### src/rtl/icache_pkg.sv
`default_nettype none
// ============================================================================
// Module   : icache_pkg
// Purpose  : Shared types, widths and address-split helpers for the
//            direct-mapped instruction cache.
// Contents : state_t (LOOKUP/REFILL), width functions, addr_off/idx/tag.
// Revision : 1.0 - initial release
// ============================================================================
package icache_pkg;

  localparam int ADDR_W             = 30;
  localparam int DATA_W             = 32;
  localparam int DEF_LINES          = 16;
  localparam int DEF_WORDS_PER_LINE = 4;

  typedef enum logic [0:0] {
    LOOKUP = 1'b0,
    REFILL = 1'b1
  } state_t;

  function automatic int off_width(input int words_per_line);
    return $clog2(words_per_line);
  endfunction

  function automatic int idx_width(input int lines);
    return $clog2(lines);
  endfunction

  function automatic int tag_width(input int lines, input int words_per_line);
    return ADDR_W - idx_width(lines) - off_width(words_per_line);
  endfunction

  localparam int DEF_OFF_W = off_width(DEF_WORDS_PER_LINE);
  localparam int DEF_IDX_W = idx_width(DEF_LINES);
  localparam int DEF_TAG_W = tag_width(DEF_LINES, DEF_WORDS_PER_LINE);

  // Split helpers return full-width values; callers truncate to the field width.
  function automatic logic [ADDR_W-1:0] addr_off(input logic [ADDR_W-1:0] addr,
                                                 input int off_w);
    return addr & ((ADDR_W'(1) << off_w) - ADDR_W'(1));
  endfunction

  function automatic logic [ADDR_W-1:0] addr_idx(input logic [ADDR_W-1:0] addr,
                                                 input int off_w, input int idx_w);
    return (addr >> off_w) & ((ADDR_W'(1) << idx_w) - ADDR_W'(1));
  endfunction

  function automatic logic [ADDR_W-1:0] addr_tag(input logic [ADDR_W-1:0] addr,
                                                 input int off_w, input int idx_w);
    return addr >> (off_w + idx_w);
  endfunction

endpackage
`default_nettype wire

### src/rtl/icache_responder_if.sv
`default_nettype none
// ============================================================================
// Module   : icache_responder_if
// Purpose  : Bundles the fetch-side port and the refill memory port.
// Modports : slave  - the cache (consumes fetch/mem_ack, drives instr/mem_req)
//            master - the environment (fetch stage + backing memory)
// Revision : 1.0 - initial release
// ============================================================================
interface icache_responder_if;
  import icache_pkg::*;

  logic [ADDR_W-1:0] fetch_addr;
  logic              fetch_en;
  logic              flush;
  logic [DATA_W-1:0] instr_out;
  logic              instr_valid;
  logic              stall;
  logic              mem_req;
  logic [ADDR_W-1:0] mem_addr;
  logic              mem_ack;
  logic [DATA_W-1:0] mem_data;

  modport slave (
    input  fetch_addr, fetch_en, flush, mem_ack, mem_data,
    output instr_out, instr_valid, stall, mem_req, mem_addr
  );

  modport master (
    output fetch_addr, fetch_en, flush, mem_ack, mem_data,
    input  instr_out, instr_valid, stall, mem_req, mem_addr
  );

endinterface
`default_nettype wire

### src/rtl/icache_tag_array.sv
`default_nettype none
// ============================================================================
// Module   : icache_tag_array
// Purpose  : Per-line valid bits and tags. Combinational read, single-index
//            write, and a clear-all of the valid bits (clear-all wins).
// Ports    : clk, async_rst_n, rd_idx -> rd_valid/rd_tag,
//            wr_en/wr_idx/wr_tag (sets valid), clr_all
// Revision : 1.0 - initial release
// ============================================================================
module icache_tag_array
  import icache_pkg::*;
#(
  parameter int LINES = DEF_LINES,
  parameter int TAG_W = DEF_TAG_W
) (
  input  wire logic                        clk,
  input  wire logic                        async_rst_n,
  input  wire logic [idx_width(LINES)-1:0] rd_idx,
  output      logic                        rd_valid,
  output      logic [TAG_W-1:0]            rd_tag,
  input  wire logic                        wr_en,
  input  wire logic [idx_width(LINES)-1:0] wr_idx,
  input  wire logic [TAG_W-1:0]            wr_tag,
  input  wire logic                        clr_all
);

  logic [LINES-1:0] r_valid;
  logic [TAG_W-1:0] r_tags [LINES];

  always_ff @(posedge clk or negedge async_rst_n) begin
    if (!async_rst_n) begin
      r_valid <= '0;
    end else if (clr_all) begin
      r_valid <= '0;
    end else if (wr_en) begin
      r_valid[wr_idx] <= 1'b1;
    end
  end

  // Tags need no reset: they are only consulted through a set valid bit.
  always_ff @(posedge clk) begin
    if (wr_en) begin
      r_tags[wr_idx] <= wr_tag;
    end
  end

  assign rd_valid = r_valid[rd_idx];
  assign rd_tag   = r_tags[rd_idx];

endmodule
`default_nettype wire

### src/rtl/icache_responder.sv
`default_nettype none
// ============================================================================
// Module   : icache_responder
// Purpose  : Direct-mapped, read-only instruction cache answering the fetch
//            stage one cycle after address capture. A miss raises stall and
//            refills the whole line, offset 0 first, over mem_req/mem_ack.
// Ports    : clk, async_rst_n (async, active low)
//            bus (slave): fetch_addr/fetch_en/flush -> instr_out/instr_valid/
//            stall; refill port mem_req/mem_addr/mem_ack/mem_data
// Revision : 1.0 - initial release
// ============================================================================
module icache_responder
  import icache_pkg::*;
#(
  parameter int LINES          = DEF_LINES,
  parameter int WORDS_PER_LINE = DEF_WORDS_PER_LINE
) (
  input wire logic          clk,
  input wire logic          async_rst_n,
  icache_responder_if.slave bus
);

  localparam int OFF_W = off_width(WORDS_PER_LINE);
  localparam int IDX_W = idx_width(LINES);
  localparam int TAG_W = tag_width(LINES, WORDS_PER_LINE);
  localparam logic [OFF_W-1:0] C_LAST_BEAT = OFF_W'(WORDS_PER_LINE - 1);

  state_t            r_state;
  logic [ADDR_W-1:0] r_req_addr;
  logic              r_req_live;
  logic [OFF_W-1:0]  r_beat;
  logic              r_flush_pend;
  logic [DATA_W-1:0] r_data [LINES][WORDS_PER_LINE];

  logic [OFF_W-1:0]  w_off;
  logic [IDX_W-1:0]  w_idx;
  logic [TAG_W-1:0]  w_tag;
  logic              w_line_valid;
  logic [TAG_W-1:0]  w_line_tag;
  logic              w_hit;
  logic              w_stall;
  logic              w_capture;
  logic              w_beat_ack;
  logic              w_last_ack;
  logic              w_flush_seen;
  logic              w_tag_wr;
  logic              w_clr_all;

  // Lookup always works on the registered address, so it lines up with the
  // fetch stage's registered PC.
  assign w_off = OFF_W'(addr_off(r_req_addr, OFF_W));
  assign w_idx = IDX_W'(addr_idx(r_req_addr, OFF_W, IDX_W));
  assign w_tag = TAG_W'(addr_tag(r_req_addr, OFF_W, IDX_W));

  assign w_hit   = (r_state == LOOKUP) && r_req_live && w_line_valid && (w_line_tag == w_tag);
  // Stall rises combinationally in the miss cycle so the core freezes at once.
  assign w_stall = (r_state == REFILL) || (r_req_live && !w_hit);

  assign w_capture  = bus.fetch_en && !w_stall;
  assign w_beat_ack = (r_state == REFILL) && bus.mem_ack;
  assign w_last_ack = w_beat_ack && (r_beat == C_LAST_BEAT);

  // A flush seen at any point of a refill (including its final beat) keeps
  // the new line invalid and wipes the whole array when the refill ends.
  assign w_flush_seen = r_flush_pend || bus.flush;
  assign w_tag_wr     = w_last_ack && !w_flush_seen;
  assign w_clr_all    = ((r_state == LOOKUP) && bus.flush) || (w_last_ack && w_flush_seen);

  icache_tag_array #(
    .LINES (LINES),
    .TAG_W (TAG_W)
  ) u_tag_array (
    .clk         (clk),
    .async_rst_n (async_rst_n),
    .rd_idx      (w_idx),
    .rd_valid    (w_line_valid),
    .rd_tag      (w_line_tag),
    .wr_en       (w_tag_wr),
    .wr_idx      (w_idx),
    .wr_tag      (w_tag),
    .clr_all     (w_clr_all)
  );

  always_ff @(posedge clk or negedge async_rst_n) begin
    if (!async_rst_n) begin
      r_state      <= LOOKUP;
      r_req_addr   <= '0;
      r_req_live   <= 1'b0;
      r_beat       <= '0;
      r_flush_pend <= 1'b0;
    end else begin
      if (w_capture) begin
        r_req_addr <= bus.fetch_addr;
        r_req_live <= 1'b1;
      end

      case (r_state)
        LOOKUP: begin
          r_flush_pend <= 1'b0;
          if (r_req_live && !w_hit) begin
            r_state <= REFILL;
            r_beat  <= '0;
          end
        end
        REFILL: begin
          if (w_last_ack) begin
            r_state      <= LOOKUP;
            r_beat       <= '0;
            r_flush_pend <= 1'b0;
          end else begin
            if (bus.flush) begin
              r_flush_pend <= 1'b1;
            end
            if (w_beat_ack) begin
              r_beat <= r_beat + OFF_W'(1);
            end
          end
        end
        default: begin
          r_state <= LOOKUP;
        end
      endcase
    end
  end

  // The refill always targets the line of the captured address, so the
  // write index is the lookup index.
  always_ff @(posedge clk) begin
    if (w_beat_ack) begin
      r_data[w_idx][r_beat] <= bus.mem_data;
    end
  end

  assign bus.instr_valid = w_hit;
  assign bus.instr_out   = w_hit ? r_data[w_idx][w_off] : '0;
  assign bus.stall       = w_stall;
  assign bus.mem_req     = (r_state == REFILL);
  assign bus.mem_addr    = (r_state == REFILL) ? {w_tag, w_idx, r_beat} : '0;

endmodule
`default_nettype wire

### src/flat_wrapper.sv
// flat-port wrapper written by rule: the top's interface ports become plain ports
module icache_responder_flat import icache_pkg::*;
#(
  parameter int LINES          = DEF_LINES,
  parameter int WORDS_PER_LINE = DEF_WORDS_PER_LINE
)
  (clk, async_rst_n, bus_fetch_addr, bus_fetch_en, bus_flush, bus_mem_ack, bus_mem_data, bus_instr_out, bus_instr_valid, bus_stall, bus_mem_req, bus_mem_addr);
  icache_responder_if bus_i ();
  input wire logic clk;
  input wire logic async_rst_n;
  input wire logic [$bits(bus_i.fetch_addr)-1:0] bus_fetch_addr;
  input wire logic [$bits(bus_i.fetch_en)-1:0] bus_fetch_en;
  input wire logic [$bits(bus_i.flush)-1:0] bus_flush;
  input wire logic [$bits(bus_i.mem_ack)-1:0] bus_mem_ack;
  input wire logic [$bits(bus_i.mem_data)-1:0] bus_mem_data;
  output wire logic [$bits(bus_i.instr_out)-1:0] bus_instr_out;
  output wire logic [$bits(bus_i.instr_valid)-1:0] bus_instr_valid;
  output wire logic [$bits(bus_i.stall)-1:0] bus_stall;
  output wire logic [$bits(bus_i.mem_req)-1:0] bus_mem_req;
  output wire logic [$bits(bus_i.mem_addr)-1:0] bus_mem_addr;
  assign bus_i.fetch_addr = bus_fetch_addr;
  assign bus_i.fetch_en = bus_fetch_en;
  assign bus_i.flush = bus_flush;
  assign bus_i.mem_ack = bus_mem_ack;
  assign bus_i.mem_data = bus_mem_data;
  assign bus_instr_out = bus_i.instr_out;
  assign bus_instr_valid = bus_i.instr_valid;
  assign bus_stall = bus_i.stall;
  assign bus_mem_req = bus_i.mem_req;
  assign bus_mem_addr = bus_i.mem_addr;
  icache_responder #(.LINES(LINES), .WORDS_PER_LINE(WORDS_PER_LINE)) u_core (.clk(clk), .async_rst_n(async_rst_n), .bus(bus_i));
endmodule
### config.mk
export PLATFORM = ihp-sg13g2
export DESIGN_NAME = icache_responder_flat
export DESIGN_NICKNAME = d
export VERILOG_FILES = /design/src/rtl/icache_pkg.sv /design/src/rtl/icache_responder_if.sv /design/src/rtl/icache_tag_array.sv /design/src/rtl/icache_responder.sv /design/src/flat_wrapper.sv
export SDC_FILE = /design/constraint.sdc
export NUM_CORES = 2
export LEC_CHECK = 0
export ABC_CLOCK_PERIOD_IN_PS = 2220
export BUFFER_PORTS_ARGS = -buffer_cell sg13g2_buf_4
export CORE_UTILIZATION = 55
export DETAILED_ROUTE_END_ITERATION = 16
export GPL_TIMING_DRIVEN = 0
export PLACE_DENSITY_LB_ADDON = 0.15
export SETUP_SLACK_MARGIN = 0.15
export SLEW_MARGIN = 20
export SYNTH_ARGS = -nofsm -noshare
export SYNTH_HDL_FRONTEND = slang
export SYNTH_SLANG_ARGS = --single-unit
### constraint.sdc
create_clock -name clk -period 2.22 [get_ports clk]
set_input_delay 0 -clock clk [delete_from_list [all_inputs] [get_ports clk]]
set_output_delay 0 -clock clk [all_outputs]
set_load 0.005 [all_outputs]
Word level (Yosys, flattened, before mapping)
Memory sizes are Yosys's and may differ from the RTL's.
Cells that the tools add are included.
{"block": "word_totals", "elab_cells": 70, "in_bits": 67, "ram_bits": 2432, "mem_count": 2, "regBits": 51, "latch_bits": 0, "out_inout_bits": 65, "rom_bits": 0}
{"memory": "u_core.r_data", "depth": 16, "word_bits": 128, "read_ports": 1, "rd_ports_with_merged_regs": 0, "wr": 1, "line_no": "icache_responder.sv:33", "text": "logic [DATA_W-1:0] r_data [LINES][WORDS_PER_LINE];"}
{"memory": "u_core.u_tag_array.r_tags", "depth": 16, "word_bits": 24, "read_ports": 1, "rd_ports_with_merged_regs": 0, "wr": 1, "line_no": "icache_tag_array.sv:28", "text": "logic [TAG_W-1:0] r_tags [LINES];"}
{"block": "classes", "multipliers": 0, "n_reduce_logical": 20, "n_div": 0, "eq_ne": 5, "mux": 27, "magnitude_cmp": 5, "addsub": 1, "n_bitwise": 4, "shift": 0}
{"cell": "$mux 128", "n": 1}
{"cell": "$mux 32", "n": 4}
{"cell": "$bmux 32 s2", "n": 1}
{"cell": "$demux 32 s2", "n": 1}
{"cell": "$mux 16", "n": 2}
{"cell": "$mux 30", "n": 1}
{"cell": "$eq 24x24->1", "n": 1}
{"cell": "$or 16x16->16", "n": 1}
{"cell": "$logic_and 1x1->1", "n": 12}
{"cell": "$mux 1", "n": 9}
{"cell": "$ge 3x3->1 const B", "n": 2}
{"cell": "$mux 2", "n": 3}
{"cell": "$ne 3x3->1 const B", "n": 2}
{"cell": "$not 2->3", "n": 2}
{"cell": "$lt 4x5->1 const B", "n": 1}
{"cell": "$bmux 1 s4", "n": 1}
{"cell": "$demux 1 s4", "n": 1}
{"cell": "$ge 4x1->1 const B", "n": 1}
{"cell": "$pmux 1 s2", "n": 2}
{"cell": "$pmux 2 s2", "n": 1}
{"cell": "$logic_not 1->1", "n": 3}
{"cell": "$logic_or 1x1->1", "n": 3}
{"cell": "$lt 3x1->1 const B", "n": 1}
{"cell": "$add 2x1->2 const B", "n": 1}
{"cell": "5 further kinds", "n": 5}

Logic depth before layout (Yosys ltp)
{"block": "logic_depth", "depth_word": 9, "ltp_mapped": 16, "mapped_depth_nobuf": 9}

Hierarchy
A second synthesis with hierarchy kept.
{"block": "hier_totals", "cells_unflattened": 7804, "area_unflattened_um2": 211704.1}
{"mod": "icache_responder", "seq_area_each_um2": 102043.7, "area_per_inst_um2": 177638.8, "cells_per_inst": 6629, "n_inst": 1}
{"mod": "icache_tag_array", "seq_area_each_um2": 19595.5, "area_per_inst_um2": 34065.3, "cells_per_inst": 1175, "n_inst": 1}

Worst setup path after synthesis
Ideal clock, no wire load.
{"block": "synth_path", "kind": "register to register", "startpoint": "register u_core.r_req_addr[4]", "endpoint": "register u_core.r_req_addr[0]", "setup_ns": 0.124, "setup_slack_ns": 0.224, "arrival_time_ns": 1.872, "required_time_ns": 2.096, "path_buffers": 7, "path_stages_with_launch": 16, "synth_period_minus_slack_ns": 1.996, "cell_sequence": "dfrbpq_1 -> buf_16 -> buf_16 -> buf_16 -> mux4_1 -> mux2_1 -> a221oi_1 -> nand4_1 -> buf_4 -> a221oi_1 -> nand4_1 -> buf_4 -> a21oi_2 -> buf_8 -> buf_16 -> mux2_1"}
{"block": "synth_between", "elab_chain_cells": 9, "elab_cells_between_ends": 11, "classes_between": "eq/ne (1); mux (2); reduce/logical (7); memory (1)"}
{"item": "start: declaration", "line_no": "icache_responder.sv:29", "text": "logic [ADDR_W-1:0] r_req_addr;"}
{"item": "start signal: assignment", "line_no": "icache_responder.sv:93", "text": "r_req_addr <= bus.fetch_addr;"}
{"item": "branches (longest 3 deep; another with $mem_v2 16x24)"}
{"item": "$logic_and 1x1->1 *", "line_no": "icache_responder.sv:55", "text": "assign w_hit = (r_state == LOOKUP) && r_req_live && w_line_valid && (w_line_tag == w_tag);"}
{"item": "$logic_not 1->1 *", "line_no": "icache_responder.sv:57", "text": "assign w_stall = (r_state == REFILL) || (r_req_live && !w_hit);"}
{"item": "$logic_and 1x1->1 *", "line_no": "icache_responder.sv:57"}
{"item": "$logic_or 1x1->1 *", "line_no": "icache_responder.sv:57"}
{"item": "$logic_not 1->1 *", "line_no": "icache_responder.sv:59", "text": "assign w_capture = bus.fetch_en && !w_stall;"}
{"item": "$logic_and 1x1->1 *", "line_no": "icache_responder.sv:59"}
Every way passes the cells marked *. The select of a mux whose other input is x is not followed.
A chain may end at the register's enable or synchronous reset.

Final worst setup path
{"block": "layout_path", "startpoint": "register u_core.r_req_addr[3]", "endpoint": "output bus_instr_out[23]"}
{"block": "layout_between", "elab_chain_cells": 5, "elab_cells_between_ends": 11, "classes_between": "eq/ne (1); mux (6); reduce/logical (2); memory (2)"}
{"item": "$mem_v2 16x128 / $bmux 1 s4 (equally long branches)"}
{"item": "$bmux 32 s2 / $mux 1 (equally long branches)", "line_no": "icache_responder.sv:135, icache_tag_array.sv:47"}
{"item": "$mux 32 (implied by the code) / $logic_and 1x1->1 (equally long branches) (2 in a row)", "line_no": "icache_responder.sv:135, icache_responder.sv:55"}
{"item": "$mux 32 *", "line_no": "icache_responder.sv:135", "text": "assign bus.instr_out = w_hit ? r_data[w_idx][w_off] : '0;"}
{"item": "end: declaration", "line_no": "flat_wrapper.sv:16", "text": "output wire logic [$bits(bus_i.instr_out)-1:0] bus_instr_out;"}
Every way passes the cells marked *; elsewhere a longest branch is shown, timed or not. The select of a mux whose other input is x is not followed.

==> reports/results.ini <==
[setup_path]
cp.required_ps = 2220
cp_max_fo = 8
critical_path_arrival_ps = 3100
critPathMaxStageDelay_ps = 280
worstSetupStartpointType = flip-flop
cp_cell_sequence = buf_16 > buf_1 > buf_2 > and2_1 > buf_2 > nand3_1 > nand4_1 > a221oi_1 > nand4_1 > buf_4 > o21ai_1 > and4_1 > nand4_1 > buf_8 > buf_8 > buf_16 > buf_16 > nor2b_2 > buf_8
crit_family = buffers and inverters
path_class = reg -> out
crit_buf_inv = 10
worstSetupEndpointType = output pin
cp_slowest_cell = a221oi_1

[logic_synthesis]
synth_flop_cell = dfrbpq_1
ys_warn_count = 1
synthesis.area_um2 = 209000
synth_area_leaders = dfrbpq_1 58%, mux2_1 22%, mux4_1 14%
ys_seq_area_share_pct = 58.2
netlist_instances = 7179
ys_top_cells_by_count = 2,485 x mux2_1, 2,483 x dfrbpq_1, 761 x mux4_1
yosysMostFrequentCell = mux2_1
yosysTopAreaCellShare_pct = 58.2
yosysUniqueCellTypes = 36
yosys.area.top_type = dfrbpq_1
yosys_register_bits = 2483
syn_avg_cell_area_um2 = 29.1

[global_routing]
grt_usage_pct = 18.3
grt_max_degree = 17
overflow = 0
grt_pass1_vias = 76600
grt_pass1_wl_mm = 820
antenna_found_initial = 2

[clock_tree]
path_clk_slew_ps = 20
root_buffer = buf_16
htreeDepth = 6
cts_tree = built
clock_latency_ps = 480
clock-sinks = 2483
cts_buffers = 392
clockBufferDepth = 4

[floorplanning]
rows = 162
tapcell.inserted = 0
dieArea_um2 = 424000
dieWidth_um = 651
core_um2 = 377000
start_util_pct = 55.4
die_h_um = 651
ios = 132

[timing]
finClkSkew_ps = 15.8
finalCriticalPeriod_ps = 3100
slew_viol_final = 0
hold_viol_final = 0
holdWs_ps = 138
max_slew.worst_pin.slew_ps = 676
fin_ws_ps = -875
slew-limit-headroom_pct = 73.0
final-setup-viol-count = 2004
fmax_mhz = 323
fin_crit_sh_pct = 139
drv_fanout = 1
rsz0062_at_grt = yes

[place]
numPortBuffers = 98
dpl_cell_area_um2 = 233000
pre_cts_slack_ps = -2510
dpl.hpwl_mm = 496
routabilityCongestion = 0.527

[finish]
drive_gt1_share_pct = 12.3
finish.net_count = 11100
synthToLayoutAreaGrowth_pct = 25.5
postLayoutCellArea_um2 = 262000

[detailed_routing]
wl_metal3_mm = 287
vias_per_cell = 6.85
wl_metal2_mm = 283
ant_nets = 0
routedWlPerCell_um = 56.7
vias = 75500
first_pass_iters = 6
drt_wl_total_mm = 625
wl_metal4_mm = 47.0
drcViolationCount = 0
drt_iter0_markers = 6119

[min_path]
hold_class = in -> reg

[pwr]
ir_drop_v = 0.0185
p_leak_uw = 9.44
power.density_nw_per_um2 = 694

[outcome]
outcome = finished with violations
violations = fanout limit, setup timing

[job]
maxCapViolCount = 0

state kept, by name, summed over array words and instances, names as in the netlist:
name                        count
u_core.r_req_live               1
u_core.r_req_addr              30
u_core.u_tag_array.r_tags     384
u_core.u_tag_array.r_valid     16
u_core.r_data                2048
u_core.r_beat                   2
u_core.bus.mem_req              1
u_core.r_flush_pend             1
report_power, final:
group / internal (uW) / switching, uW
logic: 31100 / 24300
registers: 81100 / 5190
clock network: 26400 / 14200
total: 139000 / 43600
placed cells by master (no fill, tap or decap), types with 99 or more instances in the layout:
| cell type | n |
|---|---|
| mux4_1 | 761 |
| nand2_1 | 99 |
| buf_1 | 917 |
| dfrbpq_1 | 2480 |
| tiehi | 2432 |
| mux2_1 | 2485 |
| buf_16 | 539 |
| buf_2 | 313 |
| buf_8 | 220 |
| buf_4 | 202 |
routing by layer:
layer,global-route usage [%],share of wire (%),vias to the layer above
Metal2,39.8,45,37200
Metal3,30.8,46,3442
Metal4,2.78,7.5,252
Metal1,-,-,34600
Metal5,0.788,1.4,-
what timing repair did:
action,in CTS,in global routing
pin swaps,14,18
gates cloned,0,0
setup buffers,63,54
resized for setup,797,359
hold endpoints to repair,484,0
hold buffers,95,0
endpoints found under the setup margin,2540,2519
final timing paths:
kind                            slack, ps                                      start                                        end  depth (start not counted)
worst max-delay path                 -880           u_core.r_req_addr[3]$_DFFE_PN0P_                          bus_instr_out[23]                         19
worst min-delay path                  140                          bus_fetch_addr[0]           u_core.r_req_addr[0]$_DFFE_PN0P_                          3
worst max register to register       -810           u_core.r_req_addr[2]$_DFFE_PN0P_           u_core.r_req_addr[7]$_DFFE_PN0P_                         23
worst min register to register        280  u_core.u_tag_array.r_valid[0]$_DFFE_PN0P_  u_core.u_tag_array.r_valid[0]$_DFFE_PN0P_                          2
max in group asynchronous            1170                                async_rst_n  u_core.u_tag_array.r_valid[2]$_DFFE_PN0P_                          5
min in group asynchronous             430                                async_rst_n            u_core.r_flush_pend$_DFFE_PN0P_                          3
final cells by class:
class / instances / area, um^2
buffer: 875 / 10900
sequential: 2483 / 122000
multi-input combinational: 3789 / 79200
tie: 2432 / 17700
fill: 14900 / 115000
antenna: 2 / 10.9
clock buffer: 402 / 18200
timing repair buffer: 1009 / 14500
inverter: 31 / 181
cell families (layout without fill, tap and decap cells):
family                    after synthesis  count (layout)  share of synthesized area [%]
buffers and inverters                 906            2317                           3.97
other                                   1            2434                        0.00347
xor gates and xnor gates               23              23                          0.160
muxes                                3246            3246                           35.5
DFF                                  2483            2483                           58.2
AOI/OAI and AO/OA                     110             110                          0.508
and+or+nand+nor                       410             410                           1.68
stage by stage:
| step | utilization, % | total power [uW] | TNS [ps] | instances |
|---|---|---|---|---|
| final | 69.6 | 182000 | -810080 | 11000 |
| after global routing | 69.6 | 186000 | -1038280 | 11000 |
| after CTS | 68.6 | 180000 | -792120 | 11000 |
| after detailed placement | 61.8 | 137000 | -3817780 | 10400 |
| after global placement | 60.5 | 133000 | -206460 | 9708 |
| after floorplan | - | 118000 | 0 | 9610 |
worst reg2reg max path, stage delays in order, from the launching register on:
cell	delay (ps)
dfrbpq_2	180
buf_8	90
buf_16	80
buf_16	90
buf_16	80
buf_16	80
buf_16	80
buf_16	70
mux4_1	120
xnor2_1	210
nand4_1	220
o21ai_1	170
nand4_1	140
a22oi_1	150
buf_1	110
buf_1	70
nand4_1	210
buf_4	160
buf_8	90
a21oi_2	80
buf_8	110
buf_16	80
buf_16	80
mux2_1	170
Note: power is estimated with default switching activity, not from simulation.
